$ cat src/rtl/cpu_pkg.sv
// ----------------------------------------------------------------------------
// cpu_pkg
// Shared definitions for the CPU data-memory path.
//   MEMC_BYTE / MEMC_HALF   : access-size encoding carried on the memc signal
//   WMEM_READ / WMEM_WRITE  : direction encoding carried on the wmem signal
//   dmem_state_e            : state set of the data-memory responder FSM
// ----------------------------------------------------------------------------
package cpu_pkg;

    localparam logic MEMC_BYTE  = 1'b0;
    localparam logic MEMC_HALF  = 1'b1;

    localparam logic WMEM_READ  = 1'b0;
    localparam logic WMEM_WRITE = 1'b1;

    typedef enum logic [1:0] {
        IDLE = 2'd0,
        LO   = 2'd1,
        HI   = 2'd2,
        RESP = 2'd3
    } dmem_state_e;

endpackage

$ cat src/rtl/dmem_byte_ram.sv
// ----------------------------------------------------------------------------
// dmem_byte_ram
// Byte-wide single-port storage array. Reads are combinational, writes
// happen on the rising clock edge. The array has no reset; its contents
// survive a reset of the surrounding logic.
//
// Parameters
//   DEPTH : number of bytes (power of two, >= 2)
// Ports
//   clk   : clock
//   we    : write enable for this cycle
//   addr  : byte address
//   wdata : byte to store when we is high
//   rdata : byte currently held at addr
// ----------------------------------------------------------------------------
module dmem_byte_ram #(
    parameter int DEPTH = 256
) (
    input  logic                     clk,
    input  logic                     we,
    input  logic [$clog2(DEPTH)-1:0] addr,
    input  logic [7:0]               wdata,
    output logic [7:0]               rdata
);

    logic [7:0] mem [DEPTH];

    always_ff @(posedge clk) begin
        if (we) begin
            mem[addr] <= wdata;
        end
    end

    assign rdata = mem[addr];

endmodule

$ cat src/rtl/dmem_responder.sv
// ----------------------------------------------------------------------------
// dmem_responder
// Data-memory responder: accepts one byte or halfword load/store request at a
// time over a valid/ready handshake, performs it one byte per cycle against a
// byte-wide RAM (low byte first, little-endian) and returns a single response
// held until the consumer takes it.
//
// Build option
//   DMEM_MISALIGN_EN : when defined, odd-address halfword accesses are
//                      performed (the high byte wraps modulo DEPTH); when
//                      undefined they are rejected with rsp_err and no write.
//
// Parameters
//   DEPTH     : byte capacity, power of two, 2..65536
// Ports
//   clk       : clock, rising edge
//   rst_n     : asynchronous active-low reset (memory contents are kept)
//   req_valid : request offered
//   req_ready : block is idle and will accept a request
//   req_addr  : byte address
//   wmem      : 0 = read, 1 = write
//   memc      : 0 = byte, 1 = halfword
//   wdata     : store data (byte uses [7:0], halfword low byte first)
//   rsp_valid : response pending
//   rsp_ready : consumer takes the response
//   rdata     : load result (byte loads sign-extended), 0 for writes/errors
//   rsp_err   : out-of-range address or disallowed misaligned halfword
// ----------------------------------------------------------------------------
module dmem_responder
    import cpu_pkg::*;
#(
    parameter int DEPTH = 256
) (
    input  logic        clk,
    input  logic        rst_n,
    input  logic        req_valid,
    output logic        req_ready,
    input  logic [15:0] req_addr,
    input  logic        wmem,
    input  logic        memc,
    input  logic [15:0] wdata,
    output logic        rsp_valid,
    input  logic        rsp_ready,
    output logic [15:0] rdata,
    output logic        rsp_err
);

    localparam int          AW        = $clog2(DEPTH);
    localparam logic [15:0] ADDR_MASK = 16'(DEPTH - 1);

    dmem_state_e   state;

    // Latched request fields; these are pure data and carry no reset.
    logic [AW-1:0] addr_q;
    logic          wmem_q;
    logic          memc_q;
    logic [15:0]   wdata_q;
    logic [7:0]    lo_byte;

    logic          accept;
    logic          range_err;
    logic          align_err;
    logic          req_err;

    logic [AW-1:0] ram_addr;
    logic          ram_we;
    logic [7:0]    ram_wdata;
    logic [7:0]    ram_rdata;

    function automatic logic signed [15:0] sext_byte(input logic signed [7:0] b);
        logic signed [15:0] r;
        r = b;
        return r;
    endfunction

    // req_ready is a registered copy of (state == IDLE).
    assign accept    = req_valid && req_ready;

    // Any address bit at or above log2(DEPTH) puts the access out of range.
    assign range_err = |(req_addr & ~ADDR_MASK);

`ifdef DMEM_MISALIGN_EN
    assign align_err = 1'b0;
`else
    assign align_err = (memc == MEMC_HALF) && req_addr[0];
`endif

    assign req_err   = range_err || align_err;

    // HI addresses the following byte; the AW-bit add wraps DEPTH-1 to 0.
    assign ram_addr  = (state == HI) ? addr_q + AW'(1) : addr_q;
    assign ram_we    = (wmem_q == WMEM_WRITE) && ((state == LO) || (state == HI));
    assign ram_wdata = (state == HI) ? wdata_q[15:8] : wdata_q[7:0];

    dmem_byte_ram #(
        .DEPTH (DEPTH)
    ) u_ram (
        .clk   (clk),
        .we    (ram_we),
        .addr  (ram_addr),
        .wdata (ram_wdata),
        .rdata (ram_rdata)
    );

    // Request capture and low-byte holding register
    always_ff @(posedge clk) begin
        if (accept) begin
            addr_q  <= req_addr[AW-1:0];
            wmem_q  <= wmem;
            memc_q  <= memc;
            wdata_q <= wdata;
        end
        if (state == LO) begin
            lo_byte <= ram_rdata;
        end
    end

    // Control FSM with registered handshake and response outputs
    always_ff @(posedge clk or negedge rst_n) begin
        if (!rst_n) begin
            state     <= IDLE;
            req_ready <= 1'b1;
            rsp_valid <= 1'b0;
            rdata     <= '0;
            rsp_err   <= 1'b0;
        end else begin
            case (state)
                IDLE: begin
                    if (req_valid) begin
                        req_ready <= 1'b0;
                        if (req_err) begin
                            // Rejected requests never touch the array.
                            state     <= RESP;
                            rsp_valid <= 1'b1;
                            rsp_err   <= 1'b1;
                            rdata     <= '0;
                        end else begin
                            state <= LO;
                        end
                    end
                end
                LO: begin
                    if (memc_q == MEMC_HALF) begin
                        state <= HI;
                    end else begin
                        state     <= RESP;
                        rsp_valid <= 1'b1;
                        rsp_err   <= 1'b0;
                        rdata     <= (wmem_q == WMEM_WRITE) ? 16'd0 : 16'(sext_byte(ram_rdata));
                    end
                end
                HI: begin
                    state     <= RESP;
                    rsp_valid <= 1'b1;
                    rsp_err   <= 1'b0;
                    rdata     <= (wmem_q == WMEM_WRITE) ? 16'd0 : {ram_rdata, lo_byte};
                end
                RESP: begin
                    if (rsp_ready) begin
                        state     <= IDLE;
                        req_ready <= 1'b1;
                        rsp_valid <= 1'b0;
                        rsp_err   <= 1'b0;
                        rdata     <= '0;
                    end
                end
                default: begin
                    state <= IDLE;
                end
            endcase
        end
    end

endmodule

$ cat config.mk
export PLATFORM = asap7
export DESIGN_NAME = dmem_responder
export DESIGN_NICKNAME = d
export VERILOG_FILES = /design/src/rtl/cpu_pkg.sv /design/src/rtl/dmem_byte_ram.sv /design/src/rtl/dmem_responder.sv
export SDC_FILE = /design/constraint.sdc
export NUM_CORES = 2
export LEC_CHECK = 0
export BUFFER_PORTS_ARGS = -buffer_cell BUFx2_ASAP7_75t_R
export CAP_MARGIN = 15
export CORE_AREA = 1 1 49.8 50
export CORNER = BC
export DETAILED_ROUTE_END_ITERATION = 8
export DIE_AREA = 0 0 50.8 51
export GPL_ROUTABILITY_DRIVEN = 0
export GPL_TIMING_DRIVEN = 0
export PLACE_DENSITY = 0.76
export SYNTH_ARGS = -nofsm -noshare
export SYNTH_HDL_FRONTEND = slang
export SYNTH_SLANG_ARGS = --single-unit
$ cat constraint.sdc
# times in ps, capacitances in fF
create_clock -name clk -period 832 [get_ports clk]
set_clock_uncertainty 10 [all_clocks]
set_input_delay 41.6 -clock clk [delete_from_list [all_inputs] [get_ports clk]]
set_output_delay 41.6 -clock clk [all_outputs]
set_load 2 [all_outputs]
==> results.toml <==
[critical_path]
timing.critical_path.to_type = "flip-flop"
crit_arrival_ps = 680
worst_r2r_start = "state[1]$_DFFE_PN0P_"
cp_class = "flip-flop to flip-flop"
critical_path_required_ps = 909
crit_path_start = "state[1]$_DFFE_PN0P_"
cp_max_fo = 10
startpoint_type = "flip-flop"

[synth]
synth.lib_cells_used.distinct = 47
syn_area_per_cell_um2 = 0.129
seq_area_frac_synth_pct = 43.3
postSynth.topFlopCell = "DFFHQNx1"
synth_async_sr_flop_share_pct = 0.999
post_synthesis_cells = 11000
synth-warning-count = 1
ys_ff_latch = 2103
post_synth_instance_area_mm2 = 0.00142

[grt]
maximum_number_of_pins_on_one_net_before_global_route_repair = 27
grt_pass1_vias = 98300
grt_first_pass_wirelength_mm = 86.6
grt_remaining_overflow = 0
globalRouteTotalUtil_pct = 30.5

[sta]
report.final.setup_viol = 0
final-hold-violation-count = 0
timing.setup.tns_ps = 0
fin_crit_ps = 603
final.hold.worst_slack_ps = 10.0
grt_setup_unrepaired = "false"
maxClockFrequency_ghz = 1.66
worst_pin_slew_ps = 172
slew_violations = 0
final_cycle_share_pct = 72.5
slew_headroom_pct = 46.3

[clocking]
cts.htree.levels = 3
cts_tree = "done"
clk_path_buf_depth = 3
worst_skew_pair.late_latency_ps = 95
ctsRootBufferMaster = "BUFx16f"
cts_num_sinks = 2103
cts-buffers-inserted = 106
clk_pin_slew_worst_paths_ps = 17
cts_setup_buffers = 0

[routing]
drc_errors = 0
drt-initial-drc-count = 4879
detailroute.via_count = 129000
m3_wirelength_mm = 26.8
ratio_of_routed_vias_to_standard_cells = 10.9
first_pass_iters = 6
wl_m2_mm = 15.3
total_wirelength_mm = 69.8
m4_wirelength_mm = 17.7
route.antenna.remaining_nets = 0
wl_per_cell_um = 5.89

[layout]
antenna_cells = 0
nNetsFinal = 11300
fillCellCount = 12200
mostFrequentLayoutCells = "AO21x1, DFFHQNx1, NOR2x1"
syn2layout_area_growth_pct = 6.31
layout.cells.most_common = "AO21x1"
final_layout_size_suffix_gt1_share_pct = 24.0
multi_input_area_um2 = 703
sequential_cell_area_um2 = 615

[die]
die_w_um = 50.8
fp.dieArea_mm2 = 0.00259
io-pin-count = 57
rows = 181
initial_utilization_pct = 59.5
core_mm2 = 0.00238
die_height_um = 51

[placement]
post-dp-hpwl_mm = 47.7
io_buffer_count = 56

[worst_hold_path]
min-delay-path-class = "input port to async pin"

[pwr]
total_leakage_power_nw = 981
worst_ir_drop_vdd_mv = 6.47
power_density_mw_per_mm2 = 11500

[flow_run]
max_cap_viol_count = 0

[status]
result_of_the_run = "completed"
flip-flops by register name, indices dropped and copies added, names as in the netlist:
| register | cells |
|---|---|
| wmem_q | 1 |
| state | 2 |
| rsp_err | 1 |
| wdata_q | 16 |
| u_ram.mem | 2048 |
| rdata | 16 |
| addr_q | 8 |
| lo_byte | 8 |
| rsp_valid | 1 |
| req_ready | 1 |
| memc_q | 1 |
cell type report:
class                           instances  share of cell area [%]
Inverter                              177                   0.517
Tap cell                              453                   0.876
Buffer                               1223                    6.16
Multi-Input combinational cell       7455                    46.6
Clock inverter                         35                   0.238
Timing Repair Buffer                  224                    1.08
Clock buffer                          157                    3.68
Sequential cell                      2103                    40.8
Tie cell                               21                  0.0609
per-stage QoR:
step / utilization (%) / power, mW / cells / area, um^2 / setup WS, ps
floorplan: - / 10.9 / 11000 / 1420 / 469
global placement: 60.3 / 13.2 / 11500 / 1440 / 285
detailed placement: 60.3 / 13.3 / 11500 / 1440 / 282
CTS: 63.3 / 16.6 / 11800 / 1510 / 275
global route: 63.3 / 17.0 / 11800 / 1510 / 262
finish: 63.3 / 17.3 / 11800 / 1510 / 229
report_power, final:
group / internal [mW] / switching [mW]
logic: 2.83 / 5.07
clock network: 2.02 / 1.47
registers: 5.25 / 0.630
total: 10.1 / 7.17
per-layer routing:
layer,GRT usage [%],vias up,share of wire [%]
M7,0.535,-,0.31
M6,1.22,129,2.1
M5,20.5,1280,12
M4,28.3,5616,25
M3,51.1,18900,38
M2,53.1,65300,22
M1,-,37900,-
logic make-up after synthesis:
kind of cell | after synthesis | share of synthesized area, %
XOR/XNOR | 2 | 0.0226
buffers and inverters | 1400 | 7.09
other | 1 | 0.00308
AO/OA/AOI/OAI | 3890 | 27.4
flip-flops | 2103 | 43.3
AND/OR/NAND/NOR | 3563 | 22.2
final timing paths:
kind / cells after the start / slack, ps / endpoint
min in group clk: 7 / 15 / addr_q[7]$_DFFE_PP_
hold / removal: 7 / 10 / state[0]$_DFFE_PN0P_
setup / recovery: 12 / 229 / rdata[3]$_DFFE_PN0P_
hold reg to reg: 2 / 35 / u_ram.mem[208][0]$_DFFE_PP_
setup reg to reg: 12 / 229 / rdata[3]$_DFFE_PN0P_
max in group asynchronous: 7 / 758 / req_ready$_DFFE_PN1P_
synth_stat cells (5+ instances only):
| cell | number | area [um^2] |
|---|---|---|
| OR2x2 | 123 | 10.8 |
| OAI22x1 | 65 | 9.48 |
| AO221x1 | 105 | 15.3 |
| AND2x2 | 256 | 22.4 |
| BUFx3 | 217 | 19.0 |
| AOI21x1 | 24 | 2.80 |
| NAND2x1 | 621 | 54.3 |
| OR3x1 | 125 | 10.9 |
| OR4x1 | 68 | 6.94 |
| AND4x1 | 27 | 2.76 |
| DFFHQNx1 | 2082 | 607 |
| OAI21x1 | 184 | 21.5 |
| OA31x2 | 16 | 3.50 |
| DFFASRHQNx1 | 21 | 7.96 |
| AO22x1 | 11 | 1.44 |
| BUFx2 | 997 | 72.7 |
| BUFx6f | 5 | 0.729 |
| OR5x1 | 25 | 2.92 |
| AO21x1 | 2527 | 221 |
| AO33x2 | 7 | 1.02 |
| AO32x1 | 192 | 22.4 |
| NOR2x1 | 2031 | 178 |
| AND3x1 | 277 | 24.2 |
| OA211x2 | 292 | 34.1 |
| OA21x2 | 353 | 36.0 |
| INVx1 | 173 | 7.57 |
| OA22x2 | 22 | 3.21 |
| AOI211x1 | 75 | 13.1 |
timing repair:
| action | in CTS | in global routing |
|---|---|---|
| gates resized for setup | 0 | 0 |
| hold endpoints to repair | 61 | 0 |
| hold buffers | 168 | 0 |
critical path, stage by stage (launching register included):
cell         delay [ps]
DFFASRHQNx1          67
INVx1                34
AND4x2               43
NOR3x1               68
AND2x2               53
BUFx2                45
BUFx2                53
AO221x1              39
OR4x1                41
AND4x1               24
OR4x1                42
AO221x1              26
OA21x2               13
Power figures use the tool's default switching activity.
